==> src/rtl/computie_snoop_pkg.sv <==
// Shared definitions for the snoop dumper: record FSM state encoding, record
// byte counts, separator bytes and the nibble-to-ASCII helper.
// Optional feature macro: SNOOP_DUMP_ASCII_EN (ASCII hex record format).
package computie_snoop_pkg;

  typedef enum logic [2:0] {
    IDLE  = 3'd0,
    FETCH = 3'd1,
    LOAD  = 3'd2,
    SEND  = 3'd3,
    NEXT  = 3'd4,
    DONE  = 3'd5
  } state_t;

  localparam int RAW_REC_BYTES   = 8;
  localparam int ASCII_REC_BYTES = 19;

  localparam logic [7:0] SEP_SPACE = 8'h20;
  localparam logic [7:0] SEP_CR    = 8'h0D;
  localparam logic [7:0] SEP_LF    = 8'h0A;

  // Byte counter must reach 18 in the ASCII format.
  localparam int BCNT_W = 5;

  // Byte positions of the separators inside an ASCII record.
  localparam logic [BCNT_W-1:0] POS_SPACE = 5'd8;
  localparam logic [BCNT_W-1:0] POS_CR    = 5'd17;
  localparam logic [BCNT_W-1:0] POS_LF    = 5'd18;

`ifdef SNOOP_DUMP_ASCII_EN
  localparam int REC_BYTES = ASCII_REC_BYTES;

  // 0-9 -> '0'..'9', A-F -> 'A'..'F' (upper case).
  function automatic logic [7:0] hex_ascii(input logic [3:0] nib);
    return (nib < 4'd10) ? (8'h30 + {4'h0, nib}) : (8'h37 + {4'h0, nib});
  endfunction
`else
  localparam int REC_BYTES = RAW_REC_BYTES;
`endif

endpackage

==> src/rtl/computie_snoop_byte_serializer.sv <==
// Turns one 64-bit {address, data} record into a byte stream with a
// valid/ready handshake. Raw build: 8 bytes, MSB first. With
// SNOOP_DUMP_ASCII_EN defined: 19 bytes "AAAAAAAA DDDDDDDD\r\n".
// Ports:
//   comm_clock, reset : clock, async active-high reset
//   clear             : zero the byte counter (start of a dump)
//   load, word        : capture a new record and restart at byte 0
//   active            : record FSM is offering bytes (drives valid)
//   ready             : transmitter accepts the current byte
//   data, valid       : byte stream out
//   last              : current byte is the final byte of the record
module computie_snoop_byte_serializer
  import computie_snoop_pkg::*;
(
  input  logic        comm_clock,
  input  logic        reset,
  input  logic        clear,
  input  logic        load,
  input  logic [63:0] word,
  input  logic        active,
  input  logic        ready,
  output logic [7:0]  data,
  output logic        valid,
  output logic        last
);

  logic [63:0]       shreg;
  logic [BCNT_W-1:0] cnt;
  logic [7:0]        cur_byte;
  logic              take;

  assign take  = active & ready;
  assign valid = active;
  assign last  = (cnt == BCNT_W'(REC_BYTES - 1));
  // Output is forced to zero outside SEND so reset/idle shows a clean bus.
  assign data  = active ? cur_byte : 8'h00;

`ifdef SNOOP_DUMP_ASCII_EN
  logic is_sep;

  // The top nibble of the shift register is always the next hex digit;
  // separator slots emit constants and leave the register untouched.
  always_comb begin
    is_sep   = 1'b1;
    cur_byte = 8'h00;
    case (cnt)
      POS_SPACE: cur_byte = SEP_SPACE;
      POS_CR:    cur_byte = SEP_CR;
      POS_LF:    cur_byte = SEP_LF;
      default: begin
        is_sep   = 1'b0;
        cur_byte = hex_ascii(shreg[63:60]);
      end
    endcase
  end
`else
  assign cur_byte = shreg[63:56];
`endif

  always_ff @(posedge comm_clock or posedge reset) begin
    if (reset) begin
      shreg <= '0;
      cnt   <= '0;
    end else if (load) begin
      shreg <= word;
      cnt   <= '0;
    end else if (clear) begin
      cnt <= '0;
    end else if (take) begin
      cnt <= last ? '0 : cnt + BCNT_W'(1);
`ifdef SNOOP_DUMP_ASCII_EN
      if (!is_sep) shreg <= {shreg[59:0], 4'h0};
`else
      shreg <= {shreg[55:0], 8'h00};
`endif
    end
  end

endmodule

==> src/rtl/computie_snoop_dumper.sv <==
// Dumps the snoop capture buffer over a byte-wide UART handshake. Walks
// records 0..total-1, reading each through a one-cycle-latency buffer port
// and handing it to the byte serializer.
// Optional feature macro: SNOOP_DUMP_ASCII_EN (ASCII hex record format).
// Ports:
//   comm_clock, reset         : clock, async active-high reset
//   dump_start / dump_end     : level request / completion (held while requested)
//   record_count              : number of valid records, sampled at start
//   rec_index                 : buffer read address
//   rec_address, rec_data     : buffer read data, one cycle after rec_index
//   tx_data, tx_valid, tx_ready : byte stream to the UART transmitter
//
// state | meaning
// IDLE  | waiting for dump_start; latches the clamped record total
// FETCH | rec_index presented to the buffer
// LOAD  | buffer data valid; captured into the serializer
// SEND  | bytes of the current record offered to the transmitter
// NEXT  | advance rec_index; finish or fetch the next record
// DONE  | dump_end high until dump_start drops
//
// Only BITWIDTH = 32 is supported (records are packed into 64 bits).
module computie_snoop_dumper
  import computie_snoop_pkg::*;
#(
  parameter int BITWIDTH = 32,
  parameter int DEPTH    = 128
) (
  input  logic                     comm_clock,
  input  logic                     reset,
  input  logic                     dump_start,
  output logic                     dump_end,
  input  logic [$clog2(DEPTH):0]   record_count,
  output logic [$clog2(DEPTH)-1:0] rec_index,
  input  logic [BITWIDTH-1:0]      rec_address,
  input  logic [BITWIDTH-1:0]      rec_data,
  output logic [7:0]               tx_data,
  output logic                     tx_valid,
  input  logic                     tx_ready
);

  localparam int IW = $clog2(DEPTH);
  localparam int CW = IW + 1;

  state_t        state, state_nx;
  logic [CW-1:0] total;
  logic [CW-1:0] count_clamped;
  logic [CW-1:0] index_plus1;
  logic          ser_last;
  logic          start_dump;

  assign count_clamped = (record_count > CW'(DEPTH)) ? CW'(DEPTH) : record_count;
  // Widened so the final index (DEPTH-1) + 1 can equal a total of DEPTH.
  assign index_plus1   = CW'(rec_index) + CW'(1);
  assign start_dump    = (state == IDLE) && dump_start;
  assign dump_end      = (state == DONE);

  always_ff @(posedge comm_clock or posedge reset) begin
    if (reset) begin
      state     <= IDLE;
      total     <= '0;
      rec_index <= '0;
    end else begin
      state <= state_nx;
      if (start_dump) begin
        total     <= count_clamped;
        rec_index <= '0;
      end else if (state == NEXT) begin
        rec_index <= rec_index + IW'(1);
      end
    end
  end

  // Dropping dump_start aborts at the next safe point: immediately outside
  // SEND, or once the byte currently offered has been accepted.
  always_comb begin
    state_nx = state;
    case (state)
      IDLE: begin
        if (dump_start) state_nx = (count_clamped == '0) ? DONE : FETCH;
      end
      FETCH: state_nx = dump_start ? LOAD : IDLE;
      LOAD:  state_nx = dump_start ? SEND : IDLE;
      SEND: begin
        if (tx_ready) begin
          if (!dump_start)   state_nx = IDLE;
          else if (ser_last) state_nx = NEXT;
        end
      end
      NEXT: begin
        if (!dump_start)             state_nx = IDLE;
        else if (index_plus1 == total) state_nx = DONE;
        else                         state_nx = FETCH;
      end
      DONE: begin
        if (!dump_start) state_nx = IDLE;
      end
      default: state_nx = IDLE;
    endcase
  end

  computie_snoop_byte_serializer u_serializer (
    .comm_clock (comm_clock),
    .reset      (reset),
    .clear      (start_dump),
    .load       (state == LOAD),
    .word       ({rec_address, rec_data}),
    .active     (state == SEND),
    .ready      (tx_ready),
    .data       (tx_data),
    .valid      (tx_valid),
    .last       (ser_last)
  );

endmodule

==> config.mk <==
export PLATFORM = asap7
export DESIGN_NAME = computie_snoop_dumper
export DESIGN_NICKNAME = d
export VERILOG_FILES = /design/src/rtl/computie_snoop_pkg.sv /design/src/rtl/computie_snoop_byte_serializer.sv /design/src/rtl/computie_snoop_dumper.sv
export SDC_FILE = /design/constraint.sdc
export NUM_CORES = 1
export LEC_CHECK = 0
export BUFFER_PORTS_ARGS = -buffer_cell BUFx2_ASAP7_75t_R
export CORE_AREA = 1 1 15.3 15.5
export CORNER = BC
export CTS_BUF_LIST = BUFx2_ASAP7_75t_R
export CTS_CLUSTER_SIZE = 24
export DETAILED_ROUTE_END_ITERATION = 7
export DIE_AREA = 0 0 16.3 16.5
export GPL_TIMING_DRIVEN = 1
export HOLD_SLACK_MARGIN = 3.0
export PLACE_DENSITY_LB_ADDON = 0.3
export SETUP_SLACK_MARGIN = 10.0
export SLEW_MARGIN = 20
export SYNTH_ARGS = -nofsm -noshare
export SYNTH_HDL_FRONTEND = slang
export SYNTH_SLANG_ARGS = --single-unit
==> constraint.sdc <==
# times in ps, capacitances in fF
create_clock -name comm_clock -period 230 [get_ports comm_clock]
set_clock_uncertainty 20 [all_clocks]
set_input_delay 23 -clock comm_clock [delete_from_list [all_inputs] [get_ports comm_clock]]
set_output_delay 23 -clock comm_clock [all_outputs]
set_load 0.5 [all_outputs]
Word level (Yosys, flattened, before mapping)
Cells that the tools add are included. W data, S select, Z words.

Input bits: 76. Register bits: 87. Bits in writable memories: 0. Bits in latches: 0. Bits in read-only memories: 0. Logic and storage cells: 52. Output and inout bits: 17. Memories: 0.

Bitwise operators: 1. Shifts and indexed selects: 0. Mux-type cells: 22. Magnitude comparators: 1. $mul: 0. Reduce and logical (&&, ||, !) cells: 8. Equality and inequality tests: 12. Add/subtract/negate cells: 3. Div/mod/pow operators: 0.

Operators with widths (number): $mux W64 (3); $mux W3 (8); $mux W5 (4); $pmux W3 S6 (1); $mux W8 (2); $mux W7 (2); $add A7 B1 Y8 const B (1); $eq A8 B8 Y1 (1); $gt A8 B8 Y1 const B (1); $logic_not A8 Y1 (1); $add A7 B1 Y7 const B (1); $eq A3 B2 Y1 const B (2); $eq A3 B3 Y1 const B (2); $ne A2 B2 Y1 const B (3); $add A5 B1 Y5 const B (1); $eq A5 B3 Y1 const B (1); $mux W2 (2); $reduce_and A4 Y1 (1); $reduce_bool A2 Y1 (2); $eq A3 B1 Y1 const B (1); $logic_not A3 Y1 (1); $ne A3 B3 Y1 const B (1); $reduce_bool A3 Y1 (1); $ne A2 B1 Y1 const B (1); other kinds (3) (3).

Logic depth before layout (Yosys ltp)
Gate-level depths: netlist of the first run.

Depth after elaboration: 6. Depth in mapped cells: 8. Mapped depth without buffers: 5.

Hierarchy
From an unflattened synthesis of the first run, not the netlist that was laid out.

Cell total of the unflattened synthesis: 407. Area, all modules: 65.406 um^2.

By module, submodules not included: computie_snoop_byte_serializer (area an instance 46.787 um^2, cells each 261, sequential area each 26.157 um^2, instances 1); computie_snoop_dumper (area an instance 18.619 um^2, cells each 146, sequential area each 6.823 um^2, instances 1).

Least setup slack after synthesis of the first run
No wires, ideal clock.

Path kind: flip-flop to flip-flop. Start point: register rec_index[4]. End point: register state[2]. Data required time: 195.4 ps. Period minus slack after synthesis: 215.8 ps. Data arrival time: 181.2 ps. Slack: 14.2 ps. Stages on the path, launching flop included: 6. Setup time: 14.6 ps. Buffers on the path: 0. Cell sequence: DFFASRHQNx1 OR5x2 XNOR2x2 AND2x2 AND5x1 AO21x2.

Cells in the longest elaborated chain, start to end: 5.

Ends and longest elaborated chain: start, declared (RTL line computie_snoop_dumper.sv:33) `output logic [$clog2(DEPTH)-1:0] rec_index,`; start signal, assigned (RTL line computie_snoop_dumper.sv:68) `rec_index <= rec_index + IW'(1);`; $add A7 B1 Y8 (RTL line computie_snoop_dumper.sv:53) `assign index_plus1 = CW'(rec_index) + CW'(1);`; $eq A8 B8 Y1 (RTL line computie_snoop_dumper.sv:91) `else if (index_plus1 == total) state_nx = DONE;`; $mux W3 (RTL line computie_snoop_dumper.sv:91); $mux W3 (RTL line computie_snoop_dumper.sv:90) `if (!dump_start) state_nx = IDLE;`; $pmux W3 S6 (RTL line computie_snoop_dumper.sv:77) `case (state)`; end signal, assigned (RTL line computie_snoop_dumper.sv:63) `state <= state_nx;`; end, declared (RTL line computie_snoop_dumper.sv:44) `state_t state, state_nx;`.

No other way between the ends. A chain may end at the register's enable or synchronous reset.

Worst setup path after layout of the first run
Start point: register state[2]. End point: output port tx_data[3].

Cells in the longest elaborated chain, start to end: 2.

Ends and longest elaborated chain: $eq A3 B2 Y1 (RTL line computie_snoop_dumper.sv:107) `.active (state == SEND),`; $mux W8 (RTL line computie_snoop_byte_serializer.sv:36) `assign data = active ? cur_byte : 8'h00;`; end, declared (RTL line computie_snoop_dumper.sv:36) `output logic [7:0] tx_data,`.

No other way between the ends.

==> summary.md, run 1 <==
| Metric | Value |
|---|---|
| Status | `finished with violations` |
| Failing checks | `setup timing` |
| Sequential share of the synthesized area | `0.469` |
| Max_cap viols | `0` |
| Number of global-route vias before repair | `~5,700` |
| P_sw | `approximately 1.1 mW` |
| Clock Root Buffer | `BUFx2` |
| Final setup vio count | `54` |
| Sw Share | `0.352` |
| Routed wire length | `approximately 2 mm` |
| Final Hold Viols | `0` |
| Crit. End Element | `output port` |
| Worst skew pair latency | `~52 ps` |
| Core box area | `between 200 and 250 um2` |
| Worst-path cell chain | `INVx3 -> BUFx6f -> OR3x2 -> BUFx6f -> NOR2x1 -> BUFx3` |
| Simple-gate share of the synthesized area | `0.148` |
| Synth area leaders | `DFFASRHQNx1 47%, OA211x2 9.5%, NAND2x1 7.6%` |
| GPL Wtd Cong | `0.564` |
| Clk pwr share | `0.098` |
| Hold Path Stages | `5` |
| Final critical-path share of the clock period | `1.08` |
| Power Dens Cells | `around 27,000 nW/um2` |
| FF-to-FF Start | `state[2]$_DFFE_PP0P_` |
| Synthesis-to-finish area growth | `63.5%` |
| Commonest non-fill, non-tap cell in the layout | `BUFx2` |
| Fmax achieved | `4.04 GHz` |
| RR Endpoint | `u_serializer.shreg[21]$_DFFE_PP0P_` |
| Worst-path fanout max | `5` |
| Pre-CTS setup slack | `approximately 8.4 ps` |
| Drt initial violations | `132` |
| Fin crit period | `around 250 ps` |
| Vias post-DR | `around 6,700` |
| H-tree depth | `3` |
| Worst relative slew slack | `0.703` |
| Cells after Synth | `between 400 and 500` |
| Compound-Gate Fraction of Synth Area | `0.251` |
| CP Class | `register to output port` |
| FP Rows | `53` |
| Top cell type's share of synthesized area | `0.469` |
| GRT overflow | `0` |
| Cell mode on critical path | `BUFx6f` |
| N_diodes | `0` |
| Critical Path RT | `between 150 and 200 ps` |
| Peak supply drop | `around 0.0070 V` |
| Post-synthesis adder-cell area fraction | `0` |
| CP bufs+invs | `4` |
| Bufs on Longest Clock Path | `2` |
| Crit-path max cell delay | `about 58 ps` |
| Synth Warn # | `1` |
| Hold slack | `6.30 ps` |
| Initial Util | `0.345` |
| Clock sinks | `between 80 and 90` |
| Hpwl dp | `between 1 and 1.5 mm` |
| DR pass1 iterations | `4` |
| DP Area | `83.2 um2` |
| Leak | `about 68 nW` |
| Die height | `~17 um` |
| Cell taking the most area after synthesis | `DFFASRHQNx1` |
| Vias per Instance | `6.02` |
| Antenna-violating nets left | `0` |
| All-Layer GR Usage | `0.0770` |
| Share of cells above drive strength 1 | `0.651` |
| XOR/XNOR share of the synthesized area | `0.0253` |
| CTS tree | `built` |
| Clock buffer count from CTS | `9` |
| WP depth | `6` |
| Gate power share | `0.542` |
| Largest family of logic cells by synthesized area | `compound AO/OA/AOI/OAI gates` |
| Crit path DAT | `205 ps` |
| Die ar. | `about 270 um2` |
| Pwr Total | `~3.1 mW` |
| Design Area, Final | `115 um2` |
| Largest net degree at the start of global routing | `63` |
| CP Capture Point | `tx_data[3]` |
| Mean Syn Cell Area | `~0.14 um2` |
| Critical Path Source Type | `register` |
| R2r worst-path depth | `8` |
| DRC viols | `0` |
| Delay-heaviest family, CP | `flip-flops` |
| Most frequent cells in the layout | `395 x BUFx2, 87 x DFFASRHQNx1, 87 x TIEHIx1` |
| Hold Path Class | `input pin to register` |
| Synth unique cells | `39` |
| Final #Nets | `1,080` |
| Worst Setup SP | `state[2]$_DFFE_PP0P_` |
| Internal | `between 2 and 2.5 mW` |
| Worst-path clk slew | `34 ps` |
| First-pass GRT wire length | `around 2.7 mm` |
| Io pins | `just over 90` |
| Post-synth design cell area | `between 70 and 80 um2` |
| Die W | `~16 um` |
| Crit path max-delay cell type | `DFFASRHQNx1` |
| Seq cells post-synth | `87` |
| R2R Setup Slk | `-6 ps` |
| Wire length per cell | `about 1.8 um` |
| RSZ-0062 raised after global routing | `yes` |
| Slew Viols, Final | `0` |
| Smallest setup slack after layout | `-17.6 ps` |
| Seq pwr share | `0.360` |
| Port buffer count | `just over 90` |
| Worst slew pin tran | `94.9 ps` |
==> flip-flops by register name, summed over array words and instances, names as in the netlist <==
signal              flops
u_serializer.cnt        5
total                   8
rec_index               7
u_serializer.shreg     64
state                   3
==> per-stage QoR <==
| step | TNS, ps | util | instances |
|---|---|---|---|
| detailed placement | 0 | 0.408 | 764 |
| floorplan | 0 | - | 575 |
| global placement | 0 | 0.408 | 764 |
| finish | -294 | 0.564 | 1115 |
| CTS | -147 | 0.476 | 943 |
| global route | -532 | 0.564 | 1115 |
==> worst min-delay path by stage <==
stage,from,endpoint
final,dump_start,state[2]$_DFFE_PP0P_
after floorplan,record_count[0],total[0]$_DFFE_PP0P_
after detailed placement,record_count[0],total[0]$_DFFE_PP0P_
after global placement,record_count[1],total[1]$_DFFE_PP0P_
after global routing,rec_data[6],u_serializer.shreg[6]$_DFFE_PP0P_
after CTS,tx_ready,state[1]$_DFFE_PP0P_
==> what timing repair did <==
| item | in CTS | in global routing |
|---|---|---|
| gates resized for setup | 15 | 85 |
| gates cloned | 1 | 20 |
| endpoints found under the setup margin | 20 | 80 |
| hold endpoints to repair | 104 | 75 |
| hold buffers | 159 | 139 |
| setup buffers | 3 | 13 |
| pin swaps | 13 | 31 |
==> cells in the mapped netlist, drive strengths merged <==
master	number
DFFASRHQN	87
INV	80
OR4	6
AO22	13
NAND3	1
AO21	70
OAI21	11
AND3	9
OA211	57
OR2	2
OR5	2
OR3	12
AOI21	4
NOR2	10
XOR2	4
AND2	8
OA21	4
AO32	1
TIEHI	1
XNOR2	7
NAND2	61
AND5	1
NOR3	1
AOI22	1
BUF	36
==> layer usage <==
layer / global-route usage / vias up / wire (um)
M2: 0.178 / 3661 / 729
M4: 0.0205 / 73 / 173
M5: 0.0252 / 0 / 68
M7: 0 / - / 0
M6: 0 / 0 / 0
M1: - / 2574 / -
M3: 0.154 / 399 / 1070
==> worst min-delay path, delay by kind of cell <==
| kind | cells | cell delay (ps) |
|---|---|---|
| AND/OR/NAND/NOR | 2 | 29 |
| AO/OA/AOI/OAI | 1 | 14 |
| buffers and inverters | 2 | 26 |
==> cells by family (layout without fill, tap and decap cells) <==
family,Yosys count,in the layout
flip-flops,87,87
AND/OR/NAND/NOR,113,114
other,1,87
XOR/XNOR,11,11
buffers and inverters,116,549
AO/OA/AOI/OAI,161,161
==> power groups by stage <==
stage	Combinational [mW]	Clock [mW]	Sequential [mW]
floorplan	1.21	0	1.06
global placement	1.32	0	1.09
detailed placement	1.33	0	1.09
CTS	1.44	0.309	1.07
global route	1.76	0.326	1.14
finish	1.69	0.307	1.12
==> cell type report <==
cell class                 instances  area (um2)
clock inverter                     5       0.714
tap                              106        3.09
inverter                          80        3.57
clock buffer                      11       0.802
multi-input combinational        286        32.4
tie                               87        3.81
timing repair buffer             453        37.6
sequential                        87        33.0
fill                             939        89.0
Note: power is estimated with default switching activity, not from simulation.
==> run 2: changes to the inputs <==
- PLACE_DENSITY: not set -> 0.58
- PLACE_DENSITY_LB_ADDON: 0.3 -> not set
==> summary.md, run 2 (synthesized netlist as in run 1, its figures left out) <==
| Metric | Value |
|---|---|
| Status | `finished with violations` |
| Failing checks | `setup timing` |
| Wire length per cell | `1.69 um (-7.7%)` |
| Clock Root Buffer | `BUFx2` |
| Worst-path fanout max | `5 (unchanged)` |
| Wire length on M4 | `152 um (-12%)` |
| Worst-path clk slew | `37 ps (+3 ps)` |
| Final setup vio count | `9 (-83%)` |
| Most frequent cells in the layout | `391 x BUFx2, 87 x DFFASRHQNx1, 87 x TIEHIx1` |
| M3 routed WL | `937 um (-13%)` |
| Gate power share | `0.528 (-0.014)` |
| Commonest non-fill, non-tap cell in the layout | `BUFx2` |
| Crit path DAT | `190 ps (-15 ps)` |
| DR pass1 iterations | `4 (unchanged)` |
| FP Rows | `53 (unchanged)` |
| GRT overflow | `0 (unchanged)` |
| Biggest regs | `u_serializer.shreg: 64 flops, total: 8 flops, rec_index: 7 flops` |
| Number of global-route vias before repair | `5,606 (-1.3%)` |
| Clk pwr share | `0.101 (+0.003)` |
| RSZ-0062 raised after global routing | `yes` |
| Synthesis-to-finish area growth | `60.7%` |
| Final #Nets | `1,068 (-1.1%)` |
| N_diodes | `0 (unchanged)` |
| Die height | `16.5 um (unchanged)` |
| Biggest register | `u_serializer.shreg` |
| Slew Viols, Final | `0 (unchanged)` |
| Hpwl dp | `1.07 mm (-0.82%)` |
| Power Dens Cells | `26,700 nW/um2 (-1.8%)` |
| Vias post-DR | `6,488 (-3.3%)` |
| CP Class | `register to output port` |
| Largest net degree at the start of global routing | `41 (-35%)` |
| Critical Path Source Type | `register` |
| Worst relative slew slack | `0.794 (+0.0906)` |
| Bufs on Longest Clock Path | `2 (unchanged)` |
| DRC viols | `0 (unchanged)` |
| Max reg flops | `64 (unchanged)` |
| Clock buffer count from CTS | `9 (unchanged)` |
| Port buffer count | `92 (unchanged)` |
| Seq pwr share | `0.371 (+0.011)` |
| Worst slew pin tran | `65.9 ps (-29.0 ps)` |
| Die ar. | `269 um2 (unchanged)` |
| Hold Path Class | `input pin to async pin` |
| Max_cap viols | `0 (unchanged)` |
| Io pins | `93 (unchanged)` |
| Fmax achieved | `4.29 GHz (+6.2%)` |
| Smallest setup slack after layout | `-3.06 ps (+14.5 ps)` |
| Critical Path RT | `187 ps (about the same)` |
| Hold slack | `5.24 ps (-1.06 ps)` |
| Drt initial violations | `177 (+34%)` |
| Pre-CTS setup slack | `10.4 ps (+1.90 ps)` |
| Leak | `65.1 nW (-3.7%)` |
| M2 WL | `704 um (-3.4%)` |
| H-tree depth | `3 (unchanged)` |
| Antenna-violating nets left | `0 (unchanged)` |
| Fill cell count | `988 (+5.2%)` |
| Post-layout util | `0.554 (-0.00972)` |
| Final Hold Viols | `0 (unchanged)` |
| Routed wire length | `1.87 mm (-8.7%)` |
| P_sw | `1.06 mW (-3.5%)` |
| Die W | `16.3 um (unchanged)` |
| Core box area | `204 um2 (unchanged)` |
| Internal | `1.95 mW (-3.6%)` |
| First-pass GRT wire length | `2.63 mm (-1.5%)` |
| Crit. End Element | `output port` |
| Initial Util | `0.345 (unchanged)` |
| Peak supply drop | `0.00657 V (-6.4%)` |
| Sw Share | `0.352 (about the same)` |
| Worst skew pair latency | `52 ps (about the same)` |
| CTS tree | `built` |
| All-Layer GR Usage | `0.0756 (-0.00139)` |
| GPL Wtd Cong | `0.558 (-1.2%)` |
| Final critical-path share of the clock period | `1.01 (-0.0632)` |
| Vias per Instance | `5.88 (-2.2%)` |
| Clock sinks | `87 (unchanged)` |
| Fin crit period | `233 ps (-14.5 ps)` |
| Share of cells above drive strength 1 | `0.636 (-0.0152)` |
==> run 2: changes by cell type in the layout (fill, tap and decap cells not counted), moves of 2 or more <==
| cell | previous run | this run |
|---|---|---|
| AO22x1 | 9 | 11 |
| AO22x2 | 4 | 2 |
| BUFx2 | 395 | 391 |
| BUFx3 | 34 | 32 |
| BUFx6f | 20 | 15 |
| INVx5 | 2 | 4 |
| NAND2x1 | 23 | 27 |
| NAND2x2 | 38 | 34 |
| NOR2x1 | 7 | 9 |
| NOR2x2 | 3 | 1 |
| OR3x1 | 8 | 10 |
| OR3x2 | 3 | 1 |
==> run 2: per-stage QoR <==
step                      cells  instance area, um2  setup TNS (ps)  total power, mW
after floorplan             575                74.1               0             2.27
after global placement      760                82.5               0             2.40
after detailed placement    760                82.5               0             2.41
after CTS                   943                97.9           -64.7             2.83
after global routing       1103                 113            -135             3.12
final                      1103                 113           -21.9             3.02
==> run 2: path summary, 6_finish.rpt <==
check                                     start                                 end  slack [ps]  depth (start not counted)
hold reg to reg            total[7]$_DFFE_PP0P_                total[7]$_DFFE_PP0P_          22                          1
setup reg to reg           state[2]$_DFFE_PP0P_     u_serializer.cnt[2]$_DFFE_PP0P_         0.6                          7
min in group comm_clock         rec_address[10]  u_serializer.shreg[42]$_DFFE_PP0P_           8                          6
setup / recovery           state[0]$_DFFE_PP0P_                          tx_data[5]          -3                          5
max in group asynchronous                 reset                total[3]$_DFFE_PP0P_         156                          6
hold / removal                            reset  u_serializer.shreg[35]$_DFFE_PP0P_           5                          6
==> run 2: area by class of cell <==
cell class	count	area, um2	area share
multi-input cells	285	31.8	0.282
repair buffers	442	36.2	0.320
inverters	80	3.56	0.0315
well taps	106	3.09	0.0274
flip-flops and latches	87	33.0	0.292
clock inverters	7	0.860	0.00761
tie cells	87	3.81	0.0337
clock buffers	9	0.656	0.00581
==> run 2: worst max-delay path: stages (launching register included) <==
cell	delay, ps
DFFASRHQNx1	53
BUFx3	19
OR3x2	27
BUFx6f	16
NOR2x1	8
BUFx3	12
==> run 2: power by group through the flow <==
stage	registers [mW]	clock network, mW	logic, mW
after floorplan	1.06	0	1.21
after global placement	1.09	0	1.31
after detailed placement	1.09	0	1.31
after CTS	1.10	0.310	1.42
after global routing	1.13	0.326	1.66
final	1.12	0.305	1.59
==> run 2: repair_timing <==
item                                   4_1_cts  5_1_grt
endpoints found under the hold margin      164       69
setup endpoints to repair                   55       71
gates cloned                                 2       10
pin swaps                                   38       53
resized for setup                           30       46
setup buffers                                7       13
hold buffers                               158      137
==> run 2: layer usage <==
layer,vias to the layer above,share of wire,global-route usage
M5,0,0.039,0.0257
M7,-,0,0
M2,3528,0.38,0.175
M4,62,0.081,0.0174
M6,0,0,0
M1,2549,-,-
M3,349,0.50,0.152
==> run 3: changes to the inputs <==
- BUFFER_PORTS_ARGS: -buffer_cell BUFx2_ASAP7_75t_R -> -buffer_cell BUFx4_ASAP7_75t_R
==> summary.md, run 3 (synthesized netlist as in run 1, its figures left out) <==
| Metric | Value |
|---|---|
| Io pins | `93 (unchanged)` |
| Power Dens Cells | `26,600 nW/um2 (-0.46%)` |
| Fin crit period | `231 ps (-2.12 ps)` |
| Worst relative slew slack | `0.732 (-0.0623)` |
| Initial Util | `0.345 (unchanged)` |
| Clock sinks | `87 (unchanged)` |
| Final Hold Viols | `0 (unchanged)` |
| All-Layer GR Usage | `0.0745 (-0.00111)` |
| Slew Viols, Final | `0 (unchanged)` |
| GPL Wtd Cong | `0.561 (+0.63%)` |
| Crit path DAT | `188 ps (-2 ps)` |
| Vias post-DR | `6,507 (+0.29%)` |
| Number of global-route vias before repair | `5,562 (-0.78%)` |
| Wire length per cell | `1.72 um (+1.5%)` |
| Pwr Total | `3.04 mW (+0.79%)` |
| Fill cell count | `985 (-0.30%)` |
| Routed wire length | `1.89 mm (+0.96%)` |
| RR Endpoint | `u_serializer.shreg[23]$_DFFE_PP0P_` |
| Clock buffer count from CTS | `9 (unchanged)` |
| Design Area, Final | `114 um2 (+1.3%)` |
| Die W | `16.3 um (unchanged)` |
| Max_cap viols | `0 (unchanged)` |
| CTS tree | `built` |
| Worst-path cell chain | `OR3x2 -> BUFx6f -> NOR2x1 -> BUFx4f` |
| DRC viols | `0 (unchanged)` |
| Clock Root Buffer | `BUFx2` |
| Worst skew pair latency | `50 ps (about the same)` |
| Peak supply drop | `0.00672 V (+2.2%)` |
| Die height | `16.5 um (unchanged)` |
| Port buffer count | `92 (unchanged)` |
| DP Area | `85.8 um2 (+3.9%)` |
| Crit-path max cell delay | `59 ps (+6 ps)` |
| First-pass GRT wire length | `2.60 mm (-1.4%)` |
| Critical Path Source Type | `register` |
| FP Rows | `53 (unchanged)` |
| FF-to-FF Start | `state[0]$_DFFE_PP0P_` |
| N_diodes | `0 (unchanged)` |
| Critical Path RT | `187 ps (about the same)` |
| Crit. End Element | `output port` |
| Bufs on Longest Clock Path | `2 (unchanged)` |
| Vias per Instance | `5.93 (+0.84%)` |
| Drt initial violations | `136 (-23%)` |
| Synthesis-to-finish area growth | `62.7%` |
| Worst slew pin tran | `85.9 ps (+19.9 ps)` |
| RSZ-0062 raised after global routing | `yes` |
| Share of cells above drive strength 1 | `0.634 (-0.00220)` |
| Hpwl dp | `1.07 mm (about the same)` |
| Final #Nets | `1,062 (-0.56%)` |
| Hold Path Class | `input pin to async pin` |
| Core box area | `204 um2 (unchanged)` |
| Max reg flops | `64 (unchanged)` |
| Biggest regs | `u_serializer.shreg: 64 flops, total: 8 flops, rec_index: 7 flops` |
| Most frequent cells in the layout | `307 x BUFx2, 87 x DFFASRHQNx1, 87 x TIEHIx1` |
| Worst-path fanout max | `6 (+1)` |
| GRT overflow | `0 (unchanged)` |
| Largest net degree at the start of global routing | `59 (+44%)` |
| Leak | `65.9 nW (+1.2%)` |
| Final critical-path share of the clock period | `1.00 (-0.00920)` |
| CP Class | `register to output port` |
| Die ar. | `269 um2 (unchanged)` |
| Crit path max-delay cell type | `DFFASRHQNx1` |
| Failing checks | `setup timing` |
| Smallest setup slack after layout | `-0.950 ps (+2.12 ps)` |
| Biggest register | `u_serializer.shreg` |
| Antenna-violating nets left | `0 (unchanged)` |
| Status | `finished with violations` |
| Fmax achieved | `4.33 GHz (+0.92%)` |
| Commonest non-fill, non-tap cell in the layout | `BUFx2` |
| Worst-path clk slew | `34 ps (-3 ps)` |
| R2R Setup Slk | `2 ps (about the same)` |
| H-tree depth | `3 (unchanged)` |
| R2r worst-path depth | `8 (+1)` |
| DR pass1 iterations | `3 (-1)` |
| Final setup vio count | `2 (-7)` |
## run 3: changes by cell type in the layout (fill, tap and decap cells not counted), moves of 3 or more
cell,before,now
BUFx4,0,85
BUFx2,391,307
BUFx3,32,21
NAND2x1,27,32
NAND2x2,34,29
BUFx4f,2,6
BUFx12f,6,3
NOR2x1,9,6
NOR2x2,1,4
## run 3: layout make-up
class	count	area, um2	share of cell area
well taps	106	3.09	0.0270
tie cells	87	3.81	0.0333
multi-input cells	285	31.7	0.277
clock buffers	10	0.729	0.00637
repair buffers	436	38.1	0.333
clock inverters	6	0.452	0.00395
inverters	80	3.59	0.0313
flip-flops and latches	87	33.0	0.288
## run 3: per-layer routing
metal  vias up  wire length [um]  GRT usage
M7           -                 0          0
M2        3574               710      0.171
M4          63               138     0.0205
M6           0                 0          0
M1        2536                 -          -
M5           0                64     0.0288
M3         334               972      0.146
## run 3: per-stage QoR
stage	instances	setup TNS (ps)	utilization	hold WS (ps)	setup slack, ps
after floorplan	575	0	-	4.95	14.2
after detailed placement	763	0	0.420	20.0	12.2
after global routing	1097	-102	0.561	4.70	-11.7
after CTS	940	-15.9	0.487	-25.0	-3.73
after global placement	763	0	0.420	19.9	16.2
final	1097	-1.53	0.561	7.21	-0.950
## run 3: worst max-delay path by stage
stage	slack, ps	endpoint	cells past startpoint	start
finish	-0.9	tx_data[7]	4	state[1]$_DFFE_PP0P_
global route	-12	tx_data[7]	5	state[0]$_DFFE_PP0P_
CTS	-4	tx_data[7]	5	state[0]$_DFFE_PP0P_
detailed placement	12	state[2]$_DFFE_PP0P_	5	rec_index[1]$_DFFE_PP0P_
global placement	16	state[2]$_DFFE_PP0P_	5	rec_index[1]$_DFFE_PP0P_
floorplan	14	state[2]$_DFFE_PP0P_	5	rec_index[4]$_DFFE_PP0P_
## run 3: power by group
| part | internal [mW] | switching [mW] | leakage, nW | total (mW) |
|---|---|---|---|---|
| logic | 1.03 | 0.609 | 55.4 | 1.64 |
| clock network | 0.0732 | 0.208 | 0.745 | 0.281 |
| registers | 0.882 | 0.232 | 9.76 | 1.11 |
## run 3: critical path, delay by kind of cell (launching register included)
kind,cells,cell delay (ps)
simple gates,2,45
flops,1,59
buf+inv,2,30
## run 3: repair_timing
item	CTS	global route
pin swaps	1	40
setup buffers	3	8
resized for setup	23	43
hold endpoints to repair	101	125
endpoints found under the setup margin	9	78
hold buffers	157	139
cloned	1	10
